--- config.mk ---
export PLATFORM = ihp-sg13g2
export DESIGN_NAME = cmul_pipe_flat
export DESIGN_NICKNAME = d
export VERILOG_FILES = /design/src/rtl/cmul_pipe_if.sv /design/src/rtl/cmul_pipe.sv /design/src/flat_wrapper.sv
export SDC_FILE = /design/constraint.sdc
export NUM_CORES = 2
export LEC_CHECK = 0
export BUFFER_PORTS_ARGS = -buffer_cell sg13g2_buf_2
export CAP_MARGIN = 15
export CORE_MARGIN = 30
export CORE_UTILIZATION = 50
export CTS_CLUSTER_SIZE = 7
export DETAILED_ROUTE_END_ITERATION = 10
export GPL_ROUTABILITY_DRIVEN = 0
export GPL_TIMING_DRIVEN = 1
export PLACE_DENSITY_LB_ADDON = 0.25
export SYNTH_ARGS = -nofsm -noshare
export SYNTH_HDL_FRONTEND = slang
export SYNTH_SLANG_ARGS = --single-unit
export TNS_END_PERCENT = 20
--- constraint.sdc ---
create_clock -name clk -period 4.37 [get_ports clk]
set_input_delay 0.2185 -clock clk [delete_from_list [all_inputs] [get_ports clk]]
set_output_delay 0.2185 -clock clk [all_outputs]
set_load 0.02 [all_outputs]
--- src/rtl/cmul_pipe_if.sv ---
// Stream interface for cmul_pipe: input operands/tag with valid/ready,
// result components/saturation flags/tag with valid/ready.
interface cmul_pipe_if #(
  parameter int DATA_W = 16,
  parameter int OUT_W  = 32,
  parameter int TAG_W  = 4
);
  logic                     in_valid;
  logic                     in_ready;
  logic signed [DATA_W-1:0] in_a;
  logic signed [DATA_W-1:0] in_b;
  logic signed [DATA_W-1:0] in_c;
  logic signed [DATA_W-1:0] in_d;
  logic                     in_conj;
  logic [TAG_W-1:0]         in_tag;

  logic                     out_valid;
  logic                     out_ready;
  logic signed [OUT_W-1:0]  out_re;
  logic signed [OUT_W-1:0]  out_im;
  logic [1:0]               out_sat;
  logic [TAG_W-1:0]         out_tag;

  modport master (
    output in_valid, in_a, in_b, in_c, in_d, in_conj, in_tag, out_ready,
    input  in_ready, out_valid, out_re, out_im, out_sat, out_tag
  );

  modport slave (
    input  in_valid, in_a, in_b, in_c, in_d, in_conj, in_tag, out_ready,
    output in_ready, out_valid, out_re, out_im, out_sat, out_tag
  );
endinterface

--- src/rtl/cmul_pipe.sv ---
// Four-stage pipelined complex multiplier (a+jb)(c+/-jd) with round-half-up
// right shift, output saturation and a tag carried alongside each sample.
module cmul_pipe #(
  parameter int DATA_W = 16,
  parameter int OUT_W  = 32,
  parameter int SHIFT  = 0,
  parameter int TAG_W  = 4
) (
  input  logic          clk,
  input  logic          rst_n,
  cmul_pipe_if.slave    bus
);

  localparam int PROD_W = 2 * DATA_W;
  localparam int SUM_W  = PROD_W + 1;
  // One extra bit over the sum so adding the rounding constant never wraps.
  localparam int RND_W  = SUM_W + 1;

  localparam logic signed [RND_W-1:0] ONE   = {{(RND_W-1){1'b0}}, 1'b1};
  localparam logic signed [RND_W-1:0] RND   = (ONE <<< SHIFT) >>> 1;
  localparam logic signed [RND_W-1:0] MAX_V = (ONE <<< (OUT_W - 1)) - ONE;
  localparam logic signed [RND_W-1:0] MIN_V = -MAX_V - ONE;

  logic stall;

  logic                     s1_valid;
  logic signed [DATA_W-1:0] s1_a, s1_b, s1_c, s1_d;
  logic                     s1_conj;
  logic [TAG_W-1:0]         s1_tag;

  logic                     s2_valid;
  logic signed [PROD_W-1:0] s2_ac, s2_bd, s2_bc, s2_ad;
  logic                     s2_conj;
  logic [TAG_W-1:0]         s2_tag;

  logic                     s3_valid;
  logic signed [SUM_W-1:0]  s3_re, s3_im;
  logic [TAG_W-1:0]         s3_tag;

  logic                     s4_valid;
  logic signed [OUT_W-1:0]  s4_re, s4_im;
  logic [1:0]               s4_sat;
  logic [TAG_W-1:0]         s4_tag;

  logic signed [PROD_W-1:0] ax, bx, cx, dx;
  logic signed [SUM_W-1:0]  ac_x, bd_x, bc_x, ad_x;
  logic signed [SUM_W-1:0]  sum_re, sum_im;
  logic [OUT_W:0]           rs_re, rs_im;

  // Whole pipe freezes only when a result is waiting and nobody takes it.
  assign stall        = s4_valid & ~bus.out_ready;
  assign bus.in_ready = ~stall;

  function automatic logic [OUT_W:0] round_sat(input logic signed [SUM_W-1:0] s);
    logic signed [RND_W-1:0] r;
    r = $signed({s[SUM_W-1], s}) + RND;
    r = r >>> SHIFT;
    if (r > MAX_V) begin
      return {1'b1, MAX_V[OUT_W-1:0]};
    end else if (r < MIN_V) begin
      return {1'b1, MIN_V[OUT_W-1:0]};
    end else begin
      return {1'b0, r[OUT_W-1:0]};
    end
  endfunction

  always_ff @(posedge clk) begin
    if (!rst_n) begin
      s1_valid <= 1'b0;
    end else if (!stall) begin
      s1_valid <= bus.in_valid;
      if (bus.in_valid) begin
        s1_a    <= bus.in_a;
        s1_b    <= bus.in_b;
        s1_c    <= bus.in_c;
        s1_d    <= bus.in_d;
        s1_conj <= bus.in_conj;
        s1_tag  <= bus.in_tag;
      end
    end
  end

  always_comb begin
    ax = {{DATA_W{s1_a[DATA_W-1]}}, s1_a};
    bx = {{DATA_W{s1_b[DATA_W-1]}}, s1_b};
    cx = {{DATA_W{s1_c[DATA_W-1]}}, s1_c};
    dx = {{DATA_W{s1_d[DATA_W-1]}}, s1_d};
  end

  always_ff @(posedge clk) begin
    if (!rst_n) begin
      s2_valid <= 1'b0;
    end else if (!stall) begin
      s2_valid <= s1_valid;
      if (s1_valid) begin
        s2_ac   <= ax * cx;
        s2_bd   <= bx * dx;
        s2_bc   <= bx * cx;
        s2_ad   <= ax * dx;
        s2_conj <= s1_conj;
        s2_tag  <= s1_tag;
      end
    end
  end

  always_comb begin
    ac_x = {s2_ac[PROD_W-1], s2_ac};
    bd_x = {s2_bd[PROD_W-1], s2_bd};
    bc_x = {s2_bc[PROD_W-1], s2_bc};
    ad_x = {s2_ad[PROD_W-1], s2_ad};
    if (s2_conj) begin
      sum_re = ac_x + bd_x;
      sum_im = bc_x - ad_x;
    end else begin
      sum_re = ac_x - bd_x;
      sum_im = bc_x + ad_x;
    end
  end

  always_ff @(posedge clk) begin
    if (!rst_n) begin
      s3_valid <= 1'b0;
    end else if (!stall) begin
      s3_valid <= s2_valid;
      if (s2_valid) begin
        s3_re  <= sum_re;
        s3_im  <= sum_im;
        s3_tag <= s2_tag;
      end
    end
  end

  always_comb begin
    rs_re = round_sat(s3_re);
    rs_im = round_sat(s3_im);
  end

  // Output data only changes on a real sample, so bubbles leave it untouched.
  always_ff @(posedge clk) begin
    if (!rst_n) begin
      s4_valid <= 1'b0;
      s4_re    <= '0;
      s4_im    <= '0;
      s4_sat   <= '0;
      s4_tag   <= '0;
    end else if (!stall) begin
      s4_valid <= s3_valid;
      if (s3_valid) begin
        s4_re  <= rs_re[OUT_W-1:0];
        s4_im  <= rs_im[OUT_W-1:0];
        s4_sat <= {rs_re[OUT_W], rs_im[OUT_W]};
        s4_tag <= s3_tag;
      end
    end
  end

  assign bus.out_valid = s4_valid;
  assign bus.out_re    = s4_re;
  assign bus.out_im    = s4_im;
  assign bus.out_sat   = s4_sat;
  assign bus.out_tag   = s4_tag;

endmodule

--- src/flat_wrapper.sv ---
// flat-port wrapper written by rule: the top's interface ports become plain ports
module cmul_pipe_flat 
#(
  parameter int DATA_W = 16,
  parameter int OUT_W  = 32,
  parameter int SHIFT  = 0,
  parameter int TAG_W  = 4
)
  (clk, rst_n, bus_in_valid, bus_in_a, bus_in_b, bus_in_c, bus_in_d, bus_in_conj, bus_in_tag, bus_out_ready, bus_in_ready, bus_out_valid, bus_out_re, bus_out_im, bus_out_sat, bus_out_tag);
  cmul_pipe_if #(.DATA_W(DATA_W), .OUT_W(OUT_W), .TAG_W(TAG_W)) bus_i ();
  input  logic clk;
  input  logic rst_n;
  input wire logic [$bits(bus_i.in_valid)-1:0] bus_in_valid;
  input wire logic [$bits(bus_i.in_a)-1:0] bus_in_a;
  input wire logic [$bits(bus_i.in_b)-1:0] bus_in_b;
  input wire logic [$bits(bus_i.in_c)-1:0] bus_in_c;
  input wire logic [$bits(bus_i.in_d)-1:0] bus_in_d;
  input wire logic [$bits(bus_i.in_conj)-1:0] bus_in_conj;
  input wire logic [$bits(bus_i.in_tag)-1:0] bus_in_tag;
  input wire logic [$bits(bus_i.out_ready)-1:0] bus_out_ready;
  output wire logic [$bits(bus_i.in_ready)-1:0] bus_in_ready;
  output wire logic [$bits(bus_i.out_valid)-1:0] bus_out_valid;
  output wire logic [$bits(bus_i.out_re)-1:0] bus_out_re;
  output wire logic [$bits(bus_i.out_im)-1:0] bus_out_im;
  output wire logic [$bits(bus_i.out_sat)-1:0] bus_out_sat;
  output wire logic [$bits(bus_i.out_tag)-1:0] bus_out_tag;
  assign bus_i.in_valid = bus_in_valid;
  assign bus_i.in_a = bus_in_a;
  assign bus_i.in_b = bus_in_b;
  assign bus_i.in_c = bus_in_c;
  assign bus_i.in_d = bus_in_d;
  assign bus_i.in_conj = bus_in_conj;
  assign bus_i.in_tag = bus_in_tag;
  assign bus_i.out_ready = bus_out_ready;
  assign bus_in_ready = bus_i.in_ready;
  assign bus_out_valid = bus_i.out_valid;
  assign bus_out_re = bus_i.out_re;
  assign bus_out_im = bus_i.out_im;
  assign bus_out_sat = bus_i.out_sat;
  assign bus_out_tag = bus_i.out_tag;
  cmul_pipe #(.DATA_W(DATA_W), .OUT_W(OUT_W), .SHIFT(SHIFT), .TAG_W(TAG_W)) u_core (.clk(clk), .rst_n(rst_n), .bus(bus_i));
endmodule
--- ihp-sg13g2_excerpts/config.mk ---
# From ihp-sg13g2/config.mk (excerpt)
# The design's config.mk overrides what is set with ?=.
export DONT_USE_CELLS += \
sg13g2_lgcp_1 \
sg13g2_sighold \
sg13g2_slgcp_1 \
sg13g2_dfrbp_2
export CORE_MARGIN ?= 17.5
export PLACE_DENSITY ?= 0.65
export MIN_ROUTING_LAYER    ?= Metal2
export MAX_ROUTING_LAYER    ?= Metal5
--- ihp-sg13g2_excerpts/tech.lef ---
# From ihp-sg13g2/lef/sg13g2_tech.lef (excerpt)
LAYER Metal2
  TYPE ROUTING ;
  DIRECTION VERTICAL ;
  PITCH 0.48 ;
  WIDTH 0.20 ;
END Metal2
LAYER Metal3
  TYPE ROUTING ;
  DIRECTION HORIZONTAL ;
  PITCH 0.42 ;
  WIDTH 0.20 ;
END Metal3
LAYER Metal4
  TYPE ROUTING ;
  DIRECTION VERTICAL ;
  PITCH 0.48 ;
  WIDTH 0.20 ;
END Metal4
LAYER Metal5
  TYPE ROUTING ;
  DIRECTION HORIZONTAL ;
  PITCH 0.42 ;
  WIDTH 0.20 ;
END Metal5
# From ihp-sg13g2/lef/sg13g2_stdcell.lef (excerpt)
SITE CoreSite
  CLASS CORE ;
  SIZE 0.48 BY 3.78 ;
END CoreSite
--- ihp-sg13g2_excerpts/setRC.tcl ---
# From ihp-sg13g2/setRC.tcl (excerpt)
# Resistance in kohm and capacitance in pF, per um of wire. Final timing uses extracted values instead.
set_layer_rc -layer Metal2 -resistance 2.53519E-03 -capacitance 1.69121E-04
set_layer_rc -layer Metal3 -resistance 1.54329E-03 -capacitance 1.82832E-04
set_layer_rc -layer Metal4 -resistance 6.31424E-04 -capacitance 1.66454E-04
set_layer_rc -layer Metal5 -resistance 6.84051E-04 -capacitance 8.57431E-05
set_wire_rc -signal -resistance 2.07259E-03 -capacitance 1.73072E-04
set_wire_rc -clock -resistance 2.48603E-03 -capacitance 1.44812E-04
--- ihp-sg13g2_excerpts/cells.lib ---
/* An excerpt, not the whole library; the values are those that the flow read. Cells: for some kinds
   of gate, the type with the most total area after synthesis. Some cells of the worst setup path
   after layout are included. Delay tables are given for some arcs of that path. Of an arc's
   conditions, only those that set its delay on the path are kept. Other cells, attributes and
   tables are omitted. */
/* ihp-sg13g2/lib/sg13g2_stdcell_typ_1p20V_25C.lib */
library (sg13g2_stdcell_typ_1p20V_25C) {
  delay_model : table_lookup;
  capacitive_load_unit (1,pf);
  leakage_power_unit : "1pW";
  time_unit : "1ns";
  voltage_unit : "1V";
  nom_temperature : 25;
  nom_voltage : 1.2;
  operating_conditions (sg13g2_stdcell_typ_1p20V_25C) {
    process : 1;
    temperature : 25;
    voltage : 1.2;
  }
  lu_table_template (TIMING_DELAY_7x7ds1) {
    variable_1 : input_net_transition;
    variable_2 : total_output_net_capacitance;
  }
  cell (sg13g2_a21oi_2) {
    area : 14.5152;
    pin (Y) {
      direction : "output";
      function : "!((A1*A2)+B1)";
      timing () {
        related_pin : "A1";
        timing_sense : negative_unate;
        timing_type : combinational;
        cell_fall (TIMING_DELAY_7x7ds1) {
          index_1 ("0.0186, 0.0966, 0.174, 0.3294, 0.6408, 1.263, 2.5074");
          index_2 ("0.001, 0.0468, 0.078, 0.1296, 0.216, 0.36, 0.6");
          values ( \
            "0.0360945, 0.133629, 0.197825, 0.303535, 0.480483, 0.774502, 1.26474", \
            "0.0637239, 0.17566, 0.240317, 0.346135, 0.522742, 0.817585, 1.30751", \
            "0.0806653, 0.212489, 0.280869, 0.38807, 0.564745, 0.85905, 1.34941", \
            "0.103948, 0.270867, 0.350547, 0.467041, 0.647822, 0.942339, 1.43191", \
            "0.136403, 0.357858, 0.45845, 0.598073, 0.801582, 1.10925, 1.60085", \
            "0.179835, 0.48178, 0.614215, 0.795996, 1.04603, 1.40259, 1.93011", \
            "0.237309, 0.647697, 0.831107, 1.07427, 1.40553, 1.85557, 2.48591" \
          );
        }
      }
    }
    pin (A1) {
      direction : "input";
      capacitance : 0.00581304;
      rise_capacitance : 0.00575811;
      fall_capacitance : 0.00586796;
    }
    pin (A2) {
      direction : "input";
      capacitance : 0.00608028;
      rise_capacitance : 0.00617136;
      fall_capacitance : 0.0059892;
    }
    pin (B1) {
      direction : "input";
      capacitance : 0.00564011;
      rise_capacitance : 0.00578165;
      fall_capacitance : 0.00549856;
    }
  }
  cell (sg13g2_dfrbpq_1) {
    area : 48.9888;
    cell_leakage_power : 510.516;
    pin (Q) {
      direction : "output";
      function : "IQ";
    }
    pin (CLK) {
      direction : "input";
      capacitance : 0.00276968;
      rise_capacitance : 0.00296935;
      fall_capacitance : 0.00253673;
    }
    pin (D) {
      direction : "input";
      capacitance : 0.00141962;
      rise_capacitance : 0.00140953;
      fall_capacitance : 0.00142972;
    }
    pin (RESET_B) {
      direction : "input";
      capacitance : 0.00508666;
      rise_capacitance : 0.00509659;
      fall_capacitance : 0.00507838;
    }
    ff (IQ,IQN) {
      clear : "RESET_B'";
      clocked_on : "CLK";
      next_state : "D";
    }
  }
  cell (sg13g2_nand2_1) {
    area : 7.2576;
    cell_leakage_power : 81.2456;
    pin (Y) {
      direction : "output";
      function : "!(A*B)";
    }
    pin (A) {
      direction : "input";
      capacitance : 0.00288593;
      rise_capacitance : 0.00292764;
      fall_capacitance : 0.00284422;
    }
    pin (B) {
      direction : "input";
      capacitance : 0.00297812;
      rise_capacitance : 0.00309603;
      fall_capacitance : 0.0028602;
    }
  }
  cell (sg13g2_o21ai_1) {
    area : 9.072;
    cell_leakage_power : 126.64;
    pin (Y) {
      direction : "output";
      function : "!((A1+A2)*B1)";
    }
    pin (A1) {
      direction : "input";
      capacitance : 0.00337155;
      rise_capacitance : 0.00346418;
      fall_capacitance : 0.00327892;
    }
    pin (A2) {
      direction : "input";
      capacitance : 0.0033406;
      rise_capacitance : 0.00352754;
      fall_capacitance : 0.00315366;
    }
    pin (B1) {
      direction : "input";
      capacitance : 0.00320963;
      rise_capacitance : 0.00329962;
      fall_capacitance : 0.00311964;
    }
  }
  cell (sg13g2_xnor2_1) {
    area : 14.5152;
    cell_leakage_power : 194.767;
    pin (Y) {
      direction : "output";
      function : "!(A^B)";
      timing () {
        related_pin : "A";
        timing_sense : positive_unate;
        timing_type : combinational;
        when : "B";
        cell_fall (TIMING_DELAY_7x7ds1) {
          index_1 ("0.0186, 0.0966, 0.174, 0.3294, 0.6408, 1.263, 2.5074");
          index_2 ("0.001, 0.0234, 0.039, 0.0648, 0.108, 0.18, 0.3");
          values ( \
            "0.071193, 0.16795, 0.232227, 0.338121, 0.51493, 0.809684, 1.30039", \
            "0.106734, 0.203694, 0.26812, 0.374088, 0.551458, 0.84564, 1.33683", \
            "0.130174, 0.227612, 0.291968, 0.397946, 0.575111, 0.869976, 1.36067", \
            "0.163839, 0.262362, 0.326809, 0.43271, 0.609731, 0.904456, 1.39557", \
            "0.210486, 0.31224, 0.376005, 0.482153, 0.658833, 0.953468, 1.44452", \
            "0.269102, 0.378545, 0.442499, 0.54727, 0.723865, 1.01858, 1.50942", \
            "0.341313, 0.465667, 0.529794, 0.635591, 0.811128, 1.10565, 1.59615" \
          );
        }
      }
    }
    pin (A) {
      direction : "input";
      capacitance : 0.00562179;
      rise_capacitance : 0.00565498;
      fall_capacitance : 0.0055886;
    }
    pin (B) {
      direction : "input";
      capacitance : 0.00508831;
      rise_capacitance : 0.00510961;
      fall_capacitance : 0.00506701;
    }
  }
}
=== The excerpt's cells in the synthesized netlist ===
{| class="wikitable"
|+ Instances and area
! library cell !! count !! total area (µm²)
|-
| xnor2_1 || 1,813 || 26,316.1
|-
| dfrbpq_1 || 346 || 16,950.1
|-
| nand2_1 || 1,925 || 13,970.9
|-
| o21ai_1 || 1,260 || 11,430.7
|-
| a21oi_2 || 8 || 116.1
|-
| other types (34) || 5,959 || 58,223.9
|-
| total || 11,311 || 127,007.8
|}

=== Cell delays on the worst setup path of the routed design ===
Extracted parasitics: loads include the wires, and delays are computed at the effective capacitance, not at the whole load.

* Kind: reg-to-reg
* Clock arrival at the launching flip-flop: 0.3334 ns

{| class="wikitable"
|+ Arc by arc
! library cell !! pins !! transitions !! input wire delay (ns) !! input slew (ns) !! fanout !! load capacitance (pF) !! arc delay (ns) !! arrival at the output (ns)
|-
| dfrbpq_2 || CLK -> Q || rise -> rise || 0.0000 || 0.0244 || 4 || 0.0401 || 0.2310 || 0.5644
|-
| buf_8 || A -> X || rise -> rise || 0.0009 || 0.0914 || 2 || 0.0179 || 0.0978 || 0.6631
|-
| buf_2 || A -> X || rise -> rise || 0.0004 || 0.0256 || 8 || 0.0455 || 0.1272 || 0.7907
|-
| nand2_2 || A -> Y || rise -> fall || 0.0003 || 0.1011 || 4 || 0.0196 || 0.0989 || 0.8900
|-
| o21ai_1 || A1 -> Y || fall -> rise || 0.0003 || 0.0797 || 1 || 0.0076 || 0.1366 || 1.0268
|-
| nand2_2 || B -> Y || rise -> fall || 0.0001 || 0.1119 || 2 || 0.0164 || 0.0990 || 1.1259
|-
| buf_4 || A -> X || fall -> fall || 0.0003 || 0.0670 || 4 || 0.0165 || 0.0965 || 1.2227
|-
| o21ai_1 || A1 -> Y || fall -> rise || 0.0001 || 0.0285 || 2 || 0.0101 || 0.1340 || 1.3569
|-
| buf_1 || A -> X || rise -> rise || 0.0001 || 0.1312 || 1 || 0.0111 || 0.1221 || 1.4791
|-
| nand2_2 || B -> Y || rise -> fall || 0.0002 || 0.0560 || 4 || 0.0190 || 0.0866 || 1.5658
|-
| o21ai_1 || A2 -> Y || fall -> rise || 0.0002 || 0.0696 || 1 || 0.0048 || 0.1048 || 1.6709
|-
| a22oi_1 || A2 -> Y || rise -> fall || 0.0001 || 0.0876 || 1 || 0.0068 || 0.1013 || 1.7722
|-
| [19 not listed] || - || - || - || - || - || - || - || -
|-
| a21oi_1 || A2 -> Y || rise -> fall || 0.0001 || 0.1492 || 1 || 0.0041 || 0.1010 || 3.9929
|-
| o21ai_1 || A2 -> Y || fall -> rise || 0.0000 || 0.0585 || 1 || 0.0047 || 0.1003 || 4.0933
|-
| buf_2 || A -> X || rise -> rise || 0.0000 || 0.0860 || 3 || 0.0208 || 0.1189 || 4.2123
|-
| o21ai_1 || A1 -> Y || rise -> fall || 0.0005 || 0.0539 || 2 || 0.0114 || 0.1042 || 4.3170
|-
| a21o_1 || A1 -> X || fall -> fall || 0.0001 || 0.0882 || 2 || 0.0060 || 0.1330 || 4.4501
|-
| a21o_1 || A2 -> X || fall -> fall || 0.0000 || 0.0353 || 1 || 0.0103 || 0.1339 || 4.5841
|-
| a221oi_1 || B1 -> Y || fall -> rise || 0.0002 || 0.0480 || 3 || 0.0144 || 0.2264 || 4.8106
|-
| nor3_1 || C -> Y || rise -> fall || 0.0003 || 0.2386 || 1 || 0.0045 || 0.0831 || 4.8940
|-
| o21ai_1 || A2 -> Y || fall -> rise || 0.0000 || 0.0600 || 1 || 0.0072 || 0.1188 || 5.0129
|-
| a21oi_2 || A1 -> Y || rise -> fall || 0.0000 || 0.1081 || 1 || 0.0061 || 0.0791 || 5.0920
|-
| xnor2_1 || A -> Y || fall -> fall || 0.0000 || 0.0520 || 1 || 0.0102 || 0.1261 || 5.2181
|-
| o21ai_1 || A2 -> Y || fall -> rise || 0.0002 || 0.0783 || 1 || 0.0028 || 0.0939 || 5.3122
|}

* Data arrival time: 5.3122 ns
* Data required time: 4.5757 ns
* Path slack: -0.7366 ns

==> metrics.txt <==
cells taking the most area after synthesis=xnor2_1 (21%), dfrbpq_1 (13%), nand2_1 (11%); final critical-path required period=5110 ps; Period Utilization, post-route=117%; Cells after Synth=11311; cell type of the slowest stage on the worst timing path=dfrbpq_2; antenna violations before repair=2; Hold WS=82.9 ps; count of inserted antenna diode cells=0; # IOs=145; worst rel slew slack=55.5%; Fin Clk Skew=40.7 ps; sequential share of the synthesized area=13.3%; maximum buffer depth of the clock tree=3; Yosys Warn Count=1; tap cell count=0; H-tree Lvls=3; most used cell, CP=o21ai_1; startpoint kind of the worst setup timing path=flip-flop; final core area utilization=61.4%; die outline area=318000 um^2; total non-filler cell area in the finished layout=155000 um^2; violated checks=negative setup slack; most crowded layer after global routing=Metal2; number of buffers inserted during clock tree synthesis=59; clock latency at the later pin of the worst-skew pair=350 ps; clock sink count=346; post-synthesis cell type with the largest combined area=xnor2_1; pin count of the biggest net entering global routing=9; Hold Violations, Final=0; Crit path arrival time=5310 ps; RSZ-0062 raised after global routing=true; Crit Path Category=reg -> reg; DR DRC count=0; most instantiated cells after synthesis=nand2_1 (1925), xnor2_1 (1813), o21ai_1 (1260), nor2_1 (948), buf_1 (926); post-detailed-routing wire length=339 mm; die height=564 um; Top Family by Delay on Critical Path=compound AO/OA/AOI/OAI gates; drt first-iter violations=5699; Via density=5.77; highest fanout seen on the critical path=8; delay of the slowest cell on the worst path=230 ps; total iterations of the first detailed-routing run=7; post-synthesis register bit count=346; global routing usage summed across all routing layers=13.2%; synthesized area=127000 um^2; status=complete, but fails checks; Metal4 Usage GRT=1.75%; distinct cell type count after synthesis=39; die width=564 um; Setup WS post-layout=-737 ps; final setup TNS=-10840 ps; highest achievable clock rate=196 MHz; floorplan core area=253000 um^2; Layout area overhead=22.3%; Metal3 demand-to-capacity share in global routing=20.7%; total setup violations reported at the end of the flow=31; grt total ovfl=0; Global Route Metal2 Usage=31.6%; Synth top area share=20.7%; average routed wire per standard cell=23.5 um; port buffer count=144; clk slew on worst S/H paths=30 ps; synthesized area per cell=11.2 um^2; starting utilization of the core area=50.2%; leading cell type by number of instances after synthesis=nand2_1; path category of the worst min-delay check=in -> reg; count of nets left with antenna violations after detail routing=0; CTS tree=done; Worst-Margin Slew=1120 ps; max-capacitance violation count=0; final net count=14463; fraction of final layout cells sized beyond drive strength 1=6.95%; type of destination of the critical path=flip-flop; buffer cell driving the clock tree root=buf_16; number of rows in the core area=133; pins over their fanout limit=0; Worst EP required=4580 ps; number of max-slew violations in the final report=0; Primary FF master, synth=dfrbpq_1; number of vias after detailed routing=83092; global-route wire length before repair=514 mm; Final HPWL DP=287 mm; vias in the first global route=77330; WP buf/inv=11; Placed Instance Area=148000 um^2
-- metal layers --
metal / part of all wire (%) / wire length [um] / vias to the layer above
Metal5: 0.34 / 1150 / -
Metal1: - / - / 42655
Metal4: 9.9 / 33700 / 92
Metal2: 47 / 161000 / 36224
Metal3: 42 / 143000 / 4121
-- path summary, 6_finish.rpt --
| kind | to | cells after the start | from | slack (ps) |
|---|---|---|---|---|
| setup / recovery | u_core.s2_ad[31]$_DFFE_PP_ | 42 | u_core.s1_d[5]$_DFFE_PP_ | -740 |
| setup reg to reg | u_core.s2_ad[31]$_DFFE_PP_ | 42 | u_core.s1_d[5]$_DFFE_PP_ | -740 |
| hold reg to reg | u_core.s2_ac[24]$_DFFE_PP_ | 2 | u_core.s2_ac[24]$_DFFE_PP_ | 280 |
| hold / removal | u_core.s1_c[3]$_DFFE_PP_ | 2 | bus_in_c[3] | 80 |
-- kinds of logic (layout without fill, tap and decap cells) --
family	count (synthesis)	count (layout)	share of synthesized area, %
and+or+nand+nor	4417	4417	28.1
xor gates and xnor gates	2324	2324	26.6
muxes	130	130	1.86
buffers and inverters	1545	4284	10.6
AOI/OAI and AO/OA	2548	2548	19.5
DFF	346	346	13.3
other	1	346	0.00571
-- cells in the final DEF, fill, tap and decap left out, types with 31 or more instances in the layout --
| cell | count |
|---|---|
| a221oi_1 | 89 |
| nor2_1 | 935 |
| buf_2 | 463 |
| nand2b_1 | 243 |
| tiehi | 346 |
| buf_16 | 86 |
| xor2_1 | 511 |
| and3_1 | 49 |
| dfrbpq_1 | 318 |
| mux2_1 | 130 |
| xnor2_1 | 1813 |
| inv_1 | 259 |
| a21o_1 | 227 |
| nand3_1 | 177 |
| a22oi_1 | 197 |
| or2_1 | 240 |
| nor3_1 | 101 |
| nand4_1 | 115 |
| dlygate4sd3_1 | 53 |
| and2_1 | 316 |
| buf_8 | 163 |
| buf_1 | 3166 |
| nand2_2 | 60 |
| or3_1 | 31 |
| buf_4 | 88 |
| nor2b_1 | 158 |
| nand2_1 | 1877 |
| o21ai_1 | 1260 |
| a21oi_2 | 48 |
| a21oi_1 | 727 |
-- state kept, by name, indices dropped and copies added, names as in the netlist, 2 cells and up --
register and flops:
u_core.s3_tag 4, u_core.s2_tag 4, u_core.s1_d 16, u_core.s2_bd 32, u_core.s2_ad 32, u_core.s3_re 33
u_core.s1_a 16, u_core.s2_bc 32, u_core.bus.out_tag 4, u_core.s1_c 16, u_core.s1_b 16, u_core.s1_tag 4
u_core.bus.out_im 32, u_core.s3_im 33, u_core.bus.out_re 32, u_core.s2_ac 32, u_core.bus.out_sat 2
-- worst reg2reg max path: cells and delay by family, from the launching register on --
| family | cells | stage delay (ps) |
|---|---|---|
| xor+xnor | 3 | 350 |
| simple gates | 6 | 560 |
| buf+inv | 11 | 1200 |
| compound gates | 22 | 2640 |
| flops | 1 | 230 |
-- per-stage QoR --
stage	setup WS [ps]	cells
2_1_floorplan	-29.5	11656
3_3_place_gp	-682	14020
3_5_place_dp	-738	14020
4_1_cts	-533	14312
5_1_grt	-1120	14395
6_report	-737	14395
-- timing repair --
item | 4_1_cts | 5_1_grt
setup buffers | 177 | 132
endpoints found under the hold margin | 51 | 2
gates resized for setup | 120 | 227
hold buffers | 51 | 2
pin swaps | 131 | 321
endpoints found under the setup margin | 37 | 58
-- cell type report --
cell class / count / area (um^2)
timing repair buffer: 3954 / 34100
tie: 346 / 2510
multi-input combinational: 9419 / 97300
sequential: 346 / 17000
clock buffer: 65 / 2950
inverter: 264 / 1450
clock inverter: 1 / 10.9
fill: 14519 / 97800
Power is left out: the tool's default activity adds up to more than one toggle a clock period on the data nets, which glitch-free logic cannot reach.
